$ cat config.mk
export PLATFORM = ihp-sg13g2
export DESIGN_NAME = alu_arbiter_16
export DESIGN_NICKNAME = d
export VERILOG_FILES = /design/src/rtl/alu_arbiter_16.sv
export SDC_FILE = /design/constraint.sdc
export NUM_CORES = 1
export LEC_CHECK = 0
export BUFFER_PORTS_ARGS = -buffer_cell sg13g2_buf_2
export CAP_MARGIN = 5
export CORE_ASPECT_RATIO = 0.8
export CORE_UTILIZATION = 30
export DETAILED_ROUTE_END_ITERATION = 8
export MAX_ROUTING_LAYER = Metal4
export PLACE_DENSITY = 0.56
export SYNTH_ARGS = -nofsm -noshare
export SYNTH_HDL_FRONTEND = slang
export SYNTH_SLANG_ARGS = --single-unit
$ cat constraint.sdc
create_clock -name clk -period 2 [get_ports clk]
set_clock_uncertainty 0.2 [all_clocks]
set_input_delay 0.2 -clock clk [delete_from_list [all_inputs] [get_ports clk]]
set_output_delay 0.2 -clock clk [all_outputs]
set_load 0.005 [all_outputs]
$ cat src/rtl/alu_arbiter_16.sv
// Two-requester front end for one shared combinational ALU.
// Round-robin arbitration, a registered operand stage that drives the ALU, and a
// registered valid/ready response carrying the result, requester id and an error flag.
module alu_arbiter_16 #(
    parameter int unsigned WIDTH = 16,
    parameter int unsigned CNT_W = 16
) (
    input  logic             clk,
    input  logic             rst_n,

    input  logic             req0_valid,
    output logic             req0_ready,
    input  logic [2:0]       req0_op,
    input  logic [WIDTH-1:0] req0_a,
    input  logic [WIDTH-1:0] req0_b,

    input  logic             req1_valid,
    output logic             req1_ready,
    input  logic [2:0]       req1_op,
    input  logic [WIDTH-1:0] req1_a,
    input  logic [WIDTH-1:0] req1_b,

    output logic [2:0]       alu_op,
    output logic [WIDTH-1:0] alu_a,
    output logic [WIDTH-1:0] alu_b,
    input  logic [WIDTH-1:0] alu_s,

    output logic             rsp_valid,
    input  logic             rsp_ready,
    output logic             rsp_id,
    output logic [WIDTH-1:0] rsp_data,
    output logic             rsp_err,
    output logic [CNT_W-1:0] op_count
);

    localparam logic [2:0] OpIllegal = 3'b111;

    typedef enum logic [1:0] {StIdle, StExec, StResp} state_e;

    state_e             state_q, state_d;
    logic               rr_q, rr_d;
    logic               id_q, id_d;
    logic [2:0]         alu_op_q, alu_op_d;
    logic [WIDTH-1:0]   alu_a_q, alu_a_d;
    logic [WIDTH-1:0]   alu_b_q, alu_b_d;
    logic [WIDTH-1:0]   rsp_data_q, rsp_data_d;
    logic               rsp_id_q, rsp_id_d;
    logic               rsp_err_q, rsp_err_d;
    logic [CNT_W-1:0]   cnt_q, cnt_d;

    logic               grant;
    logic               accept;

    // Arbitration: a lone requester wins; on a tie the RR pointer decides.
    // Ready is gated by rst_n so nothing looks accepted while reset is held.
    always_comb begin
        grant      = (req0_valid & req1_valid) ? rr_q : req1_valid;
        accept     = rst_n & (state_q == StIdle) & (req0_valid | req1_valid);
        req0_ready = accept & ~grant;
        req1_ready = accept & grant;
    end

    // Next-state logic: operand capture, result capture and response handshake.
    always_comb begin
        state_d    = state_q;
        rr_d       = rr_q;
        id_d       = id_q;
        alu_op_d   = alu_op_q;
        alu_a_d    = alu_a_q;
        alu_b_d    = alu_b_q;
        rsp_data_d = rsp_data_q;
        rsp_id_d   = rsp_id_q;
        rsp_err_d  = rsp_err_q;
        cnt_d      = cnt_q;
        unique case (state_q)
            StIdle: begin
                if (accept) begin
                    id_d     = grant;
                    alu_op_d = grant ? req1_op : req0_op;
                    alu_a_d  = grant ? req1_a  : req0_a;
                    alu_b_d  = grant ? req1_b  : req0_b;
                    state_d  = StExec;
                end
            end
            StExec: begin
                rsp_err_d  = (alu_op_q == OpIllegal);
                rsp_data_d = (alu_op_q == OpIllegal) ? '0 : alu_s;
                rsp_id_d   = id_q;
                state_d    = StResp;
            end
            StResp: begin
                if (rsp_ready) begin
                    cnt_d   = cnt_q + CNT_W'(1);
                    // Hand the next tie to whoever was not just served.
                    rr_d    = ~rsp_id_q;
                    state_d = StIdle;
                end
            end
            default: state_d = StIdle;
        endcase
    end

    // State registers with synchronous active-low reset.
    always_ff @(posedge clk) begin
        if (!rst_n) begin
            state_q    <= StIdle;
            rr_q       <= 1'b0;
            id_q       <= 1'b0;
            alu_op_q   <= '0;
            alu_a_q    <= '0;
            alu_b_q    <= '0;
            rsp_data_q <= '0;
            rsp_id_q   <= 1'b0;
            rsp_err_q  <= 1'b0;
            cnt_q      <= '0;
        end else begin
            state_q    <= state_d;
            rr_q       <= rr_d;
            id_q       <= id_d;
            alu_op_q   <= alu_op_d;
            alu_a_q    <= alu_a_d;
            alu_b_q    <= alu_b_d;
            rsp_data_q <= rsp_data_d;
            rsp_id_q   <= rsp_id_d;
            rsp_err_q  <= rsp_err_d;
            cnt_q      <= cnt_d;
        end
    end

    // Output drive straight from registers.
    always_comb begin
        alu_op    = alu_op_q;
        alu_a     = alu_a_q;
        alu_b     = alu_b_q;
        rsp_valid = (state_q == StResp);
        rsp_id    = rsp_id_q;
        rsp_data  = rsp_data_q;
        rsp_err   = rsp_err_q;
        op_count  = cnt_q;
    end

endmodule
## After elaboration in Yosys (flattened, before gate mapping)

Cells that the tools add are included.

| cells by class | value |
|---|---|
| $add $sub $neg | 1 |
| equality and inequality tests | 5 |
| multiplexer cells | 8 |
| bitwise operators | 8 |
| reductions and logical operators | 4 |

Operators with widths:

| kind | count |
|---|---|
| 2-to-1 mux 16 bit | 3 |
| adder 16 x 1 -> 16 bit, second input constant | 1 |
| one-hot mux 2 bit (3 select lines) | 1 |
| AND reduction 2 bit | 3 |
| bitwise AND 1 bit | 5 |
| 2-to-1 mux 2 bit | 2 |
| equality test 3 bit, second input constant | 1 |
| 2-to-1 mux 3 bit | 1 |
| equality test 2 x 1 -> 1 bit, second input constant | 1 |
| equality test 2 bit, second input constant | 1 |
| logical NOT 2 bit | 1 |
| != test 2 x 1 -> 1 bit, second input constant | 1 |
| != test 2 bit, second input constant | 1 |
| inverter 1 bit | 2 |
| 2-to-1 mux 1 bit | 1 |
| bitwise OR 1 bit | 1 |

| word-level totals | value |
|---|---|
| flip-flop bits (word level) | 73 |
| input port bits | 91 |
| output and inout bits | 72 |
| word-level logic and storage cells | 36 |

## Depth between registers and ports, before layout

Gate-level depths: netlist of the first run.

| depth | value |
|---|---|
| word-level depth | 5 |
| gate-level depth with buffers | 7 |
| depth with buffers taken out | 5 |

## Worst setup path after synthesis of the first run

No wires, ideal clock.

| timing | value |
|---|---|
| kind | register to register |
| start point | register cnt_q[3] (netlist: op_count[3]) |
| end point | register cnt_q[14] (netlist: op_count[14]) |
| setup time | 0.122 ns |
| data arrival time | 0.862 ns |
| data required time | 1.678 ns |
| path slack | 0.817 ns |
| stages on the path, launching flop included | 5 |
| path buffers | 0 |
| clock period less this slack | 1.183 ns |
| cell sequence | dfrbpq_1 -> and4_2 -> nand4_1 -> nor2b_1 -> mux2_1 |

| on the way | value |
|---|---|
| cells in the longest elaborated chain, start to end | 1 |

Ends and longest elaborated chain:

| element | RTL line | text |
|---|---|---|
| from (decl) | 49 | `logic [CNT_W-1:0] cnt_q, cnt_d;` |
| from (signal assigned) | 126 | `cnt_q <= cnt_d;` |
| adder 16 x 1 -> 16 bit | 93 | `cnt_d = cnt_q + CNT_W'(1);` |

No other way between the ends.
A chain may end at the register's enable or synchronous reset.

## Worst setup path after layout of the first run

| timing | value |
|---|---|
| start point | input port rst_n |
| end point | register alu_a_q[14] (netlist: alu_a[14]) |

| on the way | value |
|---|---|
| cells in the longest elaborated chain, start to end | 3 |

Ends and longest elaborated chain:

| element | RTL line | text |
|---|---|---|
| from (decl) | 9 | `input logic rst_n,` |
| bitwise AND 1 bit (2 in series) | 58 | `accept = rst_n & (state_q == StIdle) & (req0_valid \| req1_valid);` |
| AND reduction 2 bit (no source line) | - |  |
| to (signal assigned) | 121 | `alu_a_q <= alu_a_d;` |
| to (decl) | 44 | `logic [WIDTH-1:0] alu_a_q, alu_a_d;` |

Several ways; a longest one is shown, not always the timed one.

==> results of run 1 <==
-- repair_timing --
action	CTS	global route
resized for setup	0	0
hold buffers	88	0
setup endpoints to repair	0	24
setup buffers	0	1
hold endpoints to repair	56	0
-- critical path, cell delays in order --
cell                  delay, ps
sg13g2_dlygate4sd3_1        350
sg13g2_buf_2                120
sg13g2_inv_4                 50
sg13g2_nor4_2               120
sg13g2_buf_8                120
sg13g2_buf_2                 90
sg13g2_buf_1                150
sg13g2_and3_1               140
sg13g2_dlygate4sd3_1        360
sg13g2_nor3_1                40
-- layer usage --
layer | GRT usage [%] | vias to the layer above | part of all wire, %
Metal5 | - | - | 0
Metal1 | - | 2140 | -
Metal2 | 18.5 | 1765 | 55
Metal4 | 0.105 | 0 | 1.9
Metal3 | 11.0 | 71 | 43
-- Yosys cell counts (2+ instances only) --
cell,number,area [µm²]
sg13g2_a21oi_1,7,63.5
sg13g2_a22oi_1,16,174
sg13g2_and2_1,7,63.5
sg13g2_and3_1,35,445
sg13g2_and4_1,2,29.0
sg13g2_buf_1,17,123
sg13g2_buf_2,9,81.6
sg13g2_buf_4,2,29.0
sg13g2_buf_8,7,165
sg13g2_dfrbpq_1,73,3580
sg13g2_inv_1,5,27.2
sg13g2_inv_4,2,21.8
sg13g2_mux2_1,4,72.6
sg13g2_nand2_1,2,14.5
sg13g2_nand2b_1,3,27.2
sg13g2_nand3_1,40,363
sg13g2_nand4_1,7,76.2
sg13g2_nor2_1,65,472
sg13g2_nor2b_1,5,45.4
sg13g2_nor3_1,37,336
sg13g2_o21ai_1,42,381
sg13g2_or3_1,4,50.8
sg13g2_xnor2_1,5,72.6
sg13g2_xor2_1,3,43.5
-- registers in the layout, indices dropped and copies added (netlist names), 2 cells and up --
| name | count |
|---|---|
| alu_a | 16 |
| alu_b | 16 |
| op_count | 16 |
| rsp_data | 16 |
| alu_op | 3 |
| state_q | 2 |
-- through the flow --
stage	utilization (%)	area [µm²]
global route	49.8	11100
detailed placement	39.7	8860
floorplan	-	7390
CTS	49.7	11100
finish	49.8	11100
global placement	39.7	8860
-- kinds of logic after synthesis --
logic type,synth area share [%]
muxes,1.06
other,0.106
xor gates and xnor gates,1.69
AOI/OAI and AO/OA,9.00
DFF,52.1
and+or+nand+nor,29.6
buffers and inverters,6.52
-- path summary, 6_finish.rpt --
path	cells past startpoint	slack (ps)	start	to
max reg2reg	6	230	rr_q	alu_op[1]
max	10	220	rst_n	alu_a[14]
min reg2reg	2	110	rsp_err	rsp_err
min	2	110	rsp_err	rsp_err
-- power breakdown --
part	internal (µW)	switching, µW	total (µW)
sequential	2100	37.6	2130
combinational	296	219	516
clock	1210	508	1710
-- area by class of cell --
cell class / count / share of cell area, %
inverter: 7 / 0.441
clock buffer: 17 / 6.75
multi-input combinational: 292 / 25.6
sequential: 73 / 32.2
clock inverter: 7 / 0.343
timing repair buffer: 302 / 29.9
tie: 73 / 4.77
==> out/metrics.sh, run 1 <==
RUN_STATUS='finished with violations'
VIOLATIONS='fanout limit'
WORST_EP_ARRIVAL_TIME_PS=1750
NUM_VIAS=3976
FP.DIEW_UM=204
FLOORPLAN.CORE_AREA_MM2=0.0223
WIRE_LENGTH_THE_DETAILED_ROUTER_PLACED_ON_METAL2_UM=10100
SYN-CELL-AREA_MM2=0.00687
CLK-INSERTION-DELAY-LATE_PS=290
SYNTHCELLS=408
POST_SYNTH.CELL_AREA_AVG_UM2=16.8
POST_DRT_VIA_CELL_RATIO=5.16
SEQ_AREA_MM2=0.00358
P_TOTAL_uW=4360
HPWL_UM=13900
CRITICALPATHCATEGORY='in -> reg'
DETAIL_ROUTE.WIRELENGTH_UM=18300
MULTIINPUTGATEAREA_MM2=0.00284
FINALHOLDVIOLCOUNT=0
WORST_PIN_SLEW_PS=383
P_LEAK_uW=0.777
CRITICAL_PATH_REQUIRED_PS=1970
PORTBUFFERS=162
DETAIL_ROUTE.WL_PER_CELL_UM=23.7
SYNTHTOLAYOUTAREAGROWTH_PCT=61.7
MAX-VDD-IR-DROP_mV=5.36
AREA_ENCLOSED_BY_THE_DIE_BOUNDARY_MM2=0.0348
MAXCAPVIOLATIONS=0
LAYOUTNONFILLERINSTCOUNT=771
FINAL_MAX_SLEW_VIOL_COUNT=0
GRT_PASS1_VIAS=4269
LAYOUT_COMMONEST_CELL='sg13g2_buf_2'
SYNTH_FF_TYPE='sg13g2_dfrbpq_1'
DETAILROUTE.WIRELENGTH.METAL4_UM=351
TIMING.FMAX_MHz=561
TRITONCTS='done'
CRITPATHCAPTURETYPE='flop'
MIN_PERIOD_OVER_PERIOD_PCT=89.1
NUM-NETS-FINAL=857
GRTUSAGETOTAL_PCT=9.95
SYNTH_SEQ_AREA_SHARE_PCT=52.1
ANTENNA_LEFT=0
GLOBAL_ROUTE_WIRE_LENGTH_BEFORE_REPAIR_UM=28300
METAL3_WL_UM=7820
POWERDENSITY_mW_PER_MM2=393
DR.PASS1.ITERS=4
FINALHOLDWORSTSLACK_PS=110
FINAL_PERIOD_MINUS_WORST_SETUP_SLACK_PS=1780
CTS-BUFFERS-INSERTED=17
FINALSETUPTNS_PS=0
FINAL.FILL_COUNT=1338
MAX_FANOUT_VIOLATION_COUNT=1
GRT_ANTENNA_BEFORE_REPAIR=0
WORST_HOLD_PATH_TYPE='reg -> reg'
SYNTH.YOSYS.WARNINGS=1
LEADING_CELL_TYPES_IN_THE_LAYOUT_FILL_AND_TAPS_EXCLUDED='sg13g2_buf_2, sg13g2_dlygate4sd3_1, sg13g2_dfrbpq_1, sg13g2_tiehi, sg13g2_nor2_1'
DIE_H_UM=170
CP-START-KIND='primary input'
IO_PINS=163
CLOCK_TREE.HTREE_LEVEL_COUNT=4
GLOBALROUTEOVERFLOWTOTAL=0
CLOCKBUFFERDEPTH=2
YOSYS_REGISTER_BITS=73
DETAILEDROUTE.FIRSTITERATIONVIOLATIONS=158
GRT_SETUP_UNREPAIRED='false'
PATH_CLK_SLEW_PS=30
PLACEMENTROWS=35
TAPCELLCOUNT=0
POST-ROUTE-DRC-COUNT=0
PRE_CTS_WS_PS=459
PLACE_INST=658
SETUP-VIOLATIONS-FINAL=0
FINAL.SETUP.WORST_SLACK_PS=219
TIMING.CRITICAL_PATH.FANOUT_MAX=8
ANTENNADIODECOUNT=0
TIMING.MAX_SLEW.REL_SLACK_PCT=84.7
CTS-ROOT-BUF='sg13g2_buf_8'
ROUTABILITYCONGESTION=0.702
GRT_MAX_DEGREE=17
FLOORPLAN.INITIALDENSITY_PCT=30.8
LAYOUT-DRIVE-GT1-SHARE_PCT=25.0
NUMCLOCKSINKS=73
SYNTH_CELL_TYPES=33
No activity file was read; power rests on OpenSTA's default activity.
==> run 2: changes to the inputs <==
ABC_AREA = 1   (was unset)
CORE_UTILIZATION = 50   (was 30)
PLACE_DENSITY = 0.88   (was 0.56)
==> out/metrics.sh, run 2 <==
COMBPWRFRAC_PCT=12.7
POWER_FRAC_CLOCK_PCT=28.3
WORST_HOLD_PATH.NUM_CELLS=4
DETAIL_ROUTE.WL_PER_CELL_UM=27.0
LAYOUT-DRIVE-GT1-SHARE_PCT=28.7
WORST_PIN_SLEW_PS=272
POST-ROUTE-DRC-COUNT=0
MAX_FANOUT_VIOLATION_COUNT=1
POST_DRT_VIA_CELL_RATIO=5.50
AREA_FRACTION_OF_THE_DOMINANT_CELL_TYPE_AFTER_SYNTHESIS_PCT=62.2
SYNTHTOLAYOUTAREAGROWTH_PCT=69.5
GRT_ANTENNA_BEFORE_REPAIR=0
SYNTH_FF_TYPE='sg13g2_dfrbpq_1'
HOLDPATHEND='rsp_data[14]'
YOSYS_REGISTER_BITS=73
RR_WORST_DEPTH=8
WORST_HOLD_PATH_TYPE='in -> reg'
CLOCK_TREE.HTREE_LEVEL_COUNT=4
DETAILEDROUTE.FIRSTITERATIONVIOLATIONS=380
RUN_STATUS='finished with violations'
TIMING.FMAX_MHz=522
NUMCLOCKSINKS=73
WORST_EP_ARRIVAL_TIME_PS=1910
FP.DIEW_UM=155
CELL_INTERNAL_PWR_uW=2950
PATH_CLK_SLEW_PS=30
CRITICAL_PATH_REQUIRED_PS=2000
FINALSETUPTNS_PS=0
LEADING_CELL_TYPES_IN_THE_LAYOUT_FILL_AND_TAPS_EXCLUDED='sg13g2_buf_2, sg13g2_dlygate4sd3_1, sg13g2_dfrbpq_1, sg13g2_tiehi, sg13g2_nor2_1'
FINAL_PERIOD_MINUS_WORST_SETUP_SLACK_PS=1910
POST_SYNTH_MOST_FREQUENT_CELLS='sg13g2_dfrbpq_1, sg13g2_nor2_1, sg13g2_a22oi_1'
P_TOTAL_uW=3570
R2R_SETUP_SLACK_PS=90
NETLIST.TOP_CELL.BY_AREA='sg13g2_dfrbpq_1'
ANTENNADIODECOUNT=0
NUM_VIAS=3732
HPWL_UM=11800
TIMING.MAX_SLEW.REL_SLACK_PCT=89.1
SYNTH.YOSYS.WARNINGS=1
SYNTHCELLS=319
POWER_SWITCHING_uW=620
TIMING.CRITICAL_PATH.FANOUT_MAX=8
TRITONCTS='done'
FINAL_MAX_SLEW_VIOL_COUNT=0
RR_ENDPOINT='alu_b[3]'
P_LEAK_uW=0.191
IO_PINS=163
CP-START-KIND='flop'
NUM-NETS-FINAL=765
PORTBUFFERS=162
FLOORPLAN.INITIALDENSITY_PCT=50.9
CLOCKBUFFERDEPTH=2
MIN_PERIOD_OVER_PERIOD_PCT=95.7
MAXCAPVIOLATIONS=0
LAYOUT_COMMONEST_CELL='sg13g2_buf_2'
AREA_ENCLOSED_BY_THE_DIE_BOUNDARY_MM2=0.0203
SYN-CELL-AREA_MM2=0.00575
POWER.SHARE.SEQUENTIAL_PCT=59.0
CRITPATHCAPTURETYPE='flop'
DR.PASS1.ITERS=5
FINAL.SETUP.WORST_SLACK_PS=85.7
DETAIL_ROUTE.WIRELENGTH_UM=18300
SYNTH_SEQ_AREA_SHARE_PCT=62.2
GRT_PASS1_VIAS=3737
SYNTH_AREA_LEADERS='sg13g2_dfrbpq_1, sg13g2_nor2_1, sg13g2_a22oi_1'
ROUTABILITYCONGESTION=0.761
VIOLATIONS='fanout limit'
CTS-ROOT-BUF='sg13g2_buf_4'
FLOORPLAN.CORE_AREA_MM2=0.0113
POST_SYNTH.CELL_AREA_AVG_UM2=18.0
MAX-VDD-IR-DROP_mV=5.28
TAPCELLCOUNT=0
FINALHOLDVIOLCOUNT=0
POWERDENSITY_mW_PER_MM2=367
NET_SWITCHING_FRACTION_OF_THE_POWER_PCT=17.4
PLACEMENTROWS=25
GLOBALROUTEOVERFLOWTOTAL=0
GLOBAL_ROUTE_WIRE_LENGTH_BEFORE_REPAIR_UM=27400
FINALHOLDWORSTSLACK_PS=54.4
SETUP-VIOLATIONS-FINAL=0
CTS-BUFFERS-INSERTED=17
YOSYS.CELL_COUNT.TOP_TYPE='sg13g2_dfrbpq_1'
SYNTH_CELL_TYPES=20
PRE_CTS_WS_PS=192
ANTENNA_LEFT=0
GRTUSAGETOTAL_PCT=16.8
CLK-INSERTION-DELAY-LATE_PS=330
R2R_START='state_q[0]'
DIE_H_UM=131
CRITICALPATHCATEGORY='reg -> reg'
HOLDCRITSTARTPOINT='rst_n'
GRT_MAX_DEGREE=17
## run 2: changes by cell type after synthesis, sizes merged, moves of 17 or more
| cell | delta |
|---|---|
| nand2 | +22 |
| a221oi | +18 |
| a22oi | +17 |
| nor2b | +17 |
| and3 | -36 |
| o21ai | -36 |
| nor3 | -21 |
| nand3 | -36 |
## run 2: routing by layer
| layer | global-route usage, % | up-vias | wire, µm |
|---|---|---|---|
| Metal1 | - | 1820 | - |
| Metal2 | 33.7 | 1719 | 10100 |
| Metal3 | 16.1 | 193 | 7040 |
| Metal4 | 0.735 | 0 | 1230 |
| Metal5 | - | - | 0 |
## run 2: kinds of logic after synthesis
kind of cell           Yosys count  share of synthesized area [%]
buffers and inverters           37                           4.26
AND/OR/NAND/NOR                131                           18.6
AO/OA/AOI/OAI                   77                           14.9
flip-flops                      73                           62.2
other                            1                          0.126
## run 2: what timing repair did
action / 4_1_cts / 5_1_grt
gates resized for setup: 0 / 8
hold endpoints to repair: 58 / 0
setup buffers: 0 / 2
hold buffers: 89 / 0
endpoints found under the setup margin: 0 / 29
## run 2: how the worst max path moves through the flow
stage / start / to
final: state_q[0] / alu_b[3]
after global routing: rsp_ready / op_count[13]
after CTS: state_q[0] / alu_b[12]
after detailed placement: rsp_ready / op_count[13]
after global placement: rsp_ready / op_count[15]
after floorplan: state_q[0] / op_count[13]
## run 2: cell type report
cell class | instances | area (µm²)
tie | 73 | 530
fill | 365 | 1550
multi-input combinational | 208 | 1930
inverter | 16 | 92.5
sequential | 73 | 3580
clock inverter | 7 | 38.1
timing repair buffer | 285 | 3190
clock buffer | 17 | 392
## run 2: power by group through the flow
stage / registers [µW] / clock network [µW] / logic, µW
after CTS: 2100 / 1010 / 424
after global routing: 2110 / 1090 / 486
after floorplan: 2120 / 0 / 127
after detailed placement: 2120 / 0 / 287
final: 2110 / 1010 / 454
after global placement: 2120 / 0 / 277
## run 2: critical path, stage by stage (launching register included)
cell and delay (ps):
sg13g2_dfrbpq_1 220, sg13g2_nor4_1 220, sg13g2_inv_1 130, sg13g2_nor2b_2 110
sg13g2_buf_2 140, sg13g2_buf_2 150, sg13g2_a221oi_1 110, sg13g2_dlygate4sd3_1 430
sg13g2_nor2_1 80
## run 2: metrics by stage
step           std cells  util (%)  cell area [µm²]
2_1_floorplan        391         -             6270
3_3_place_gp         564      69.3             7830
3_5_place_dp         564      69.3             7830
4_1_cts              677      86.0             9710
5_1_grt              679      86.3             9750
6_report             679      86.3             9750
==> run 3: changes to the inputs <==
==> constraint.sdc (replaced) <==
create_clock -name clk -period 2 [get_ports clk]
set_clock_uncertainty 0.2 [all_clocks]
set_input_delay 0 -clock clk [delete_from_list [all_inputs] [get_ports clk]]
set_output_delay 0 -clock clk [all_outputs]
set_load 0.005 [all_outputs]
==> out/metrics.sh, run 3 (synthesis results as in run 2) <==
RUN_STATUS='finished with violations'
VIOLATIONS='fanout limit'
POWERDENSITY_mW_PER_MM2=358
SETUP-VIOLATIONS-FINAL=0
DETAIL_ROUTE.WIRELENGTH_UM=19800
GRTUSAGETOTAL_PCT=18.3
HPWL_UM=12100
CTS-BUFFERS-INSERTED=17
CTS-ROOT-BUF='sg13g2_buf_4'
CLK-INSERTION-DELAY-LATE_PS=340
PORTBUFFERS=162
CLOCK_TREE.HTREE_LEVEL_COUNT=4
TIMING.CRITICAL_PATH.FANOUT_MAX=4
NET_SWITCHING_FRACTION_OF_THE_POWER_PCT=17.6
ROUTABILITYCONGESTION=0.764
POWER_SWITCHING_uW=628
GRT_MAX_DEGREE=17
SYNTHTOLAYOUTAREAGROWTH_PCT=73.7
FINAL_MAX_SLEW_VIOL_COUNT=0
DR.PASS1.ITERS=5
NUM_VIAS=3976
CELL_INTERNAL_PWR_uW=2940
NUMCLOCKSINKS=73
TAPCELLCOUNT=0
WORST_HOLD_PATH_TYPE='in -> reg'
LAYOUT-DRIVE-GT1-SHARE_PCT=27.3
POST-ROUTE-CELL-AREA_MM2=0.00999
MAX_FANOUT_VIOLATION_COUNT=1
WORST_PIN_SLEW_PS=230
CLOCKBUFFERDEPTH=2
POWER.SHARE.SEQUENTIAL_PCT=59.0
FP.DIEW_UM=155
LAYOUT_COMMONEST_CELL='sg13g2_buf_2'
GRT_ANTENNA_BEFORE_REPAIR=0
FLOORPLAN.CORE_AREA_MM2=0.0113
LEADING_CELL_TYPES_IN_THE_LAYOUT_FILL_AND_TAPS_EXCLUDED='sg13g2_buf_2, sg13g2_dlygate4sd3_1, sg13g2_dfrbpq_1, sg13g2_tiehi, sg13g2_nor2_1'
DETAILEDROUTE.FIRSTITERATIONVIOLATIONS=410
MIN_PERIOD_OVER_PERIOD_PCT=94.0
PATH_CLK_SLEW_PS=30
AREA_ENCLOSED_BY_THE_DIE_BOUNDARY_MM2=0.0203
POST-ROUTE-DRC-COUNT=0
CRITPATHCAPTURETYPE='flop'
TIMING.MAX_SLEW.REL_SLACK_PCT=90.8
GLOBALROUTEOVERFLOWTOTAL=0
IO_PINS=163
FLOORPLAN.INITIALDENSITY_PCT=50.9
MAX-VDD-IR-DROP_mV=3.97
GLOBAL_ROUTE_WIRE_LENGTH_BEFORE_REPAIR_UM=29600
PLACED_CELL_AREA_MM2=0.00783
NUM-NETS-FINAL=781
PLACEMENTROWS=25
P_LEAK_uW=0.187
DIE_H_UM=131
FINAL_PERIOD_MINUS_WORST_SETUP_SLACK_PS=1880
COMBPWRFRAC_PCT=12.6
PRE_CTS_WS_PS=138
GRT_PASS1_VIAS=3859
POST_DRT_VIA_CELL_RATIO=5.72
FINAL.FILL_COUNT=329
POWER_FRAC_CLOCK_PCT=28.4
WORST_EP_ARRIVAL_TIME_PS=1900
CP-START-KIND='flop'
FINALHOLDVIOLCOUNT=0
MAXCAPVIOLATIONS=0
TRITONCTS='done'
ANTENNADIODECOUNT=0
ANTENNA_LEFT=0
CRITICALPATHCATEGORY='reg -> reg'
FINAL.SETUP.WORST_SLACK_PS=121
CRITICAL_PATH_REQUIRED_PS=2020
TIMING.FMAX_MHz=532
DETAIL_ROUTE.WL_PER_CELL_UM=28.5
-- run 3: changes by cell type in the layout (fill, tap and decap cells not counted), sizes merged --
cell,previous run,this run
buf,213,215
dlygate4sd3,89,103
-- run 3: layer usage --
layer   wire length (µm)  track usage (%)  part of all wire (%)
Metal5                 0                -                     0
Metal2             10800             36.8                    54
Metal4              1800             1.29                   9.1
Metal3              7240             17.2                    36
-- run 3: repair_timing --
| item | in CTS | in global routing |
|---|---|---|
| hold buffers | 103 | 0 |
| resized for setup | 0 | 4 |
| setup endpoints to repair | 0 | 26 |
| setup buffers | 0 | 4 |
| endpoints found under the hold margin | 68 | 0 |
-- run 3: critical path: stages, from the launching register on --
cell and delay, ps:
sg13g2_dfrbpq_1 210, sg13g2_inv_4 30, sg13g2_nand3_1 140, sg13g2_nor2_2 130, sg13g2_nand4_1 210, sg13g2_nor3_2 170
sg13g2_nand4_1 140, sg13g2_buf_2 110, sg13g2_nor3_2 150, sg13g2_nand2_1 110, sg13g2_nand2b_1 60, sg13g2_nor2b_1 90
-- run 3: through the flow --
| step | utilization [%] | TNS (ps) | hold WS [ps] | total power [µW] | instances |
|---|---|---|---|---|---|
| 2_1_floorplan | - | 0 | -114 | 2240 | 391 |
| 3_3_place_gp | 69.3 | 0 | -19.9 | 2400 | 564 |
| 3_5_place_dp | 69.3 | 0 | -14.7 | 2410 | 564 |
| 4_1_cts | 88.0 | 0 | 22.6 | 3530 | 691 |
| 5_1_grt | 88.4 | -6.39 | 5.17 | 3680 | 695 |
| 6_report | 88.4 | 0 | 29.2 | 3570 | 695 |
-- run 3: final cells by class --
cell class	count	area (µm²)	share of cell area (%)
multi-input combinational	208	1940	19.4
inverter	16	94.3	0.945
clock buffer	17	392	3.92
tie	73	530	5.30
clock inverter	7	38.1	0.381
sequential	73	3580	35.8
timing repair buffer	301	3420	34.2
-- run 3: worst paths after layout --
path / end / cells after the start / slack [ps] / start
worst min register to register: rr_q / 1 / 90 / rsp_id
worst min-delay path: rsp_data[12] / 4 / 30 / alu_s[12]
worst max-delay path: op_count[15] / 11 / 120 / state_q[0]
worst max register to register: op_count[15] / 11 / 120 / state_q[0]
-- run 3: power groups by stage --
stage / Clock, µW / Sequential [µW] / Combinational (µW)
4_1_cts: 1010 / 2100 / 417
2_1_floorplan: 0 / 2120 / 127
3_3_place_gp: 0 / 2120 / 278
6_report: 1010 / 2110 / 449
3_5_place_dp: 0 / 2120 / 288
5_1_grt: 1080 / 2110 / 481
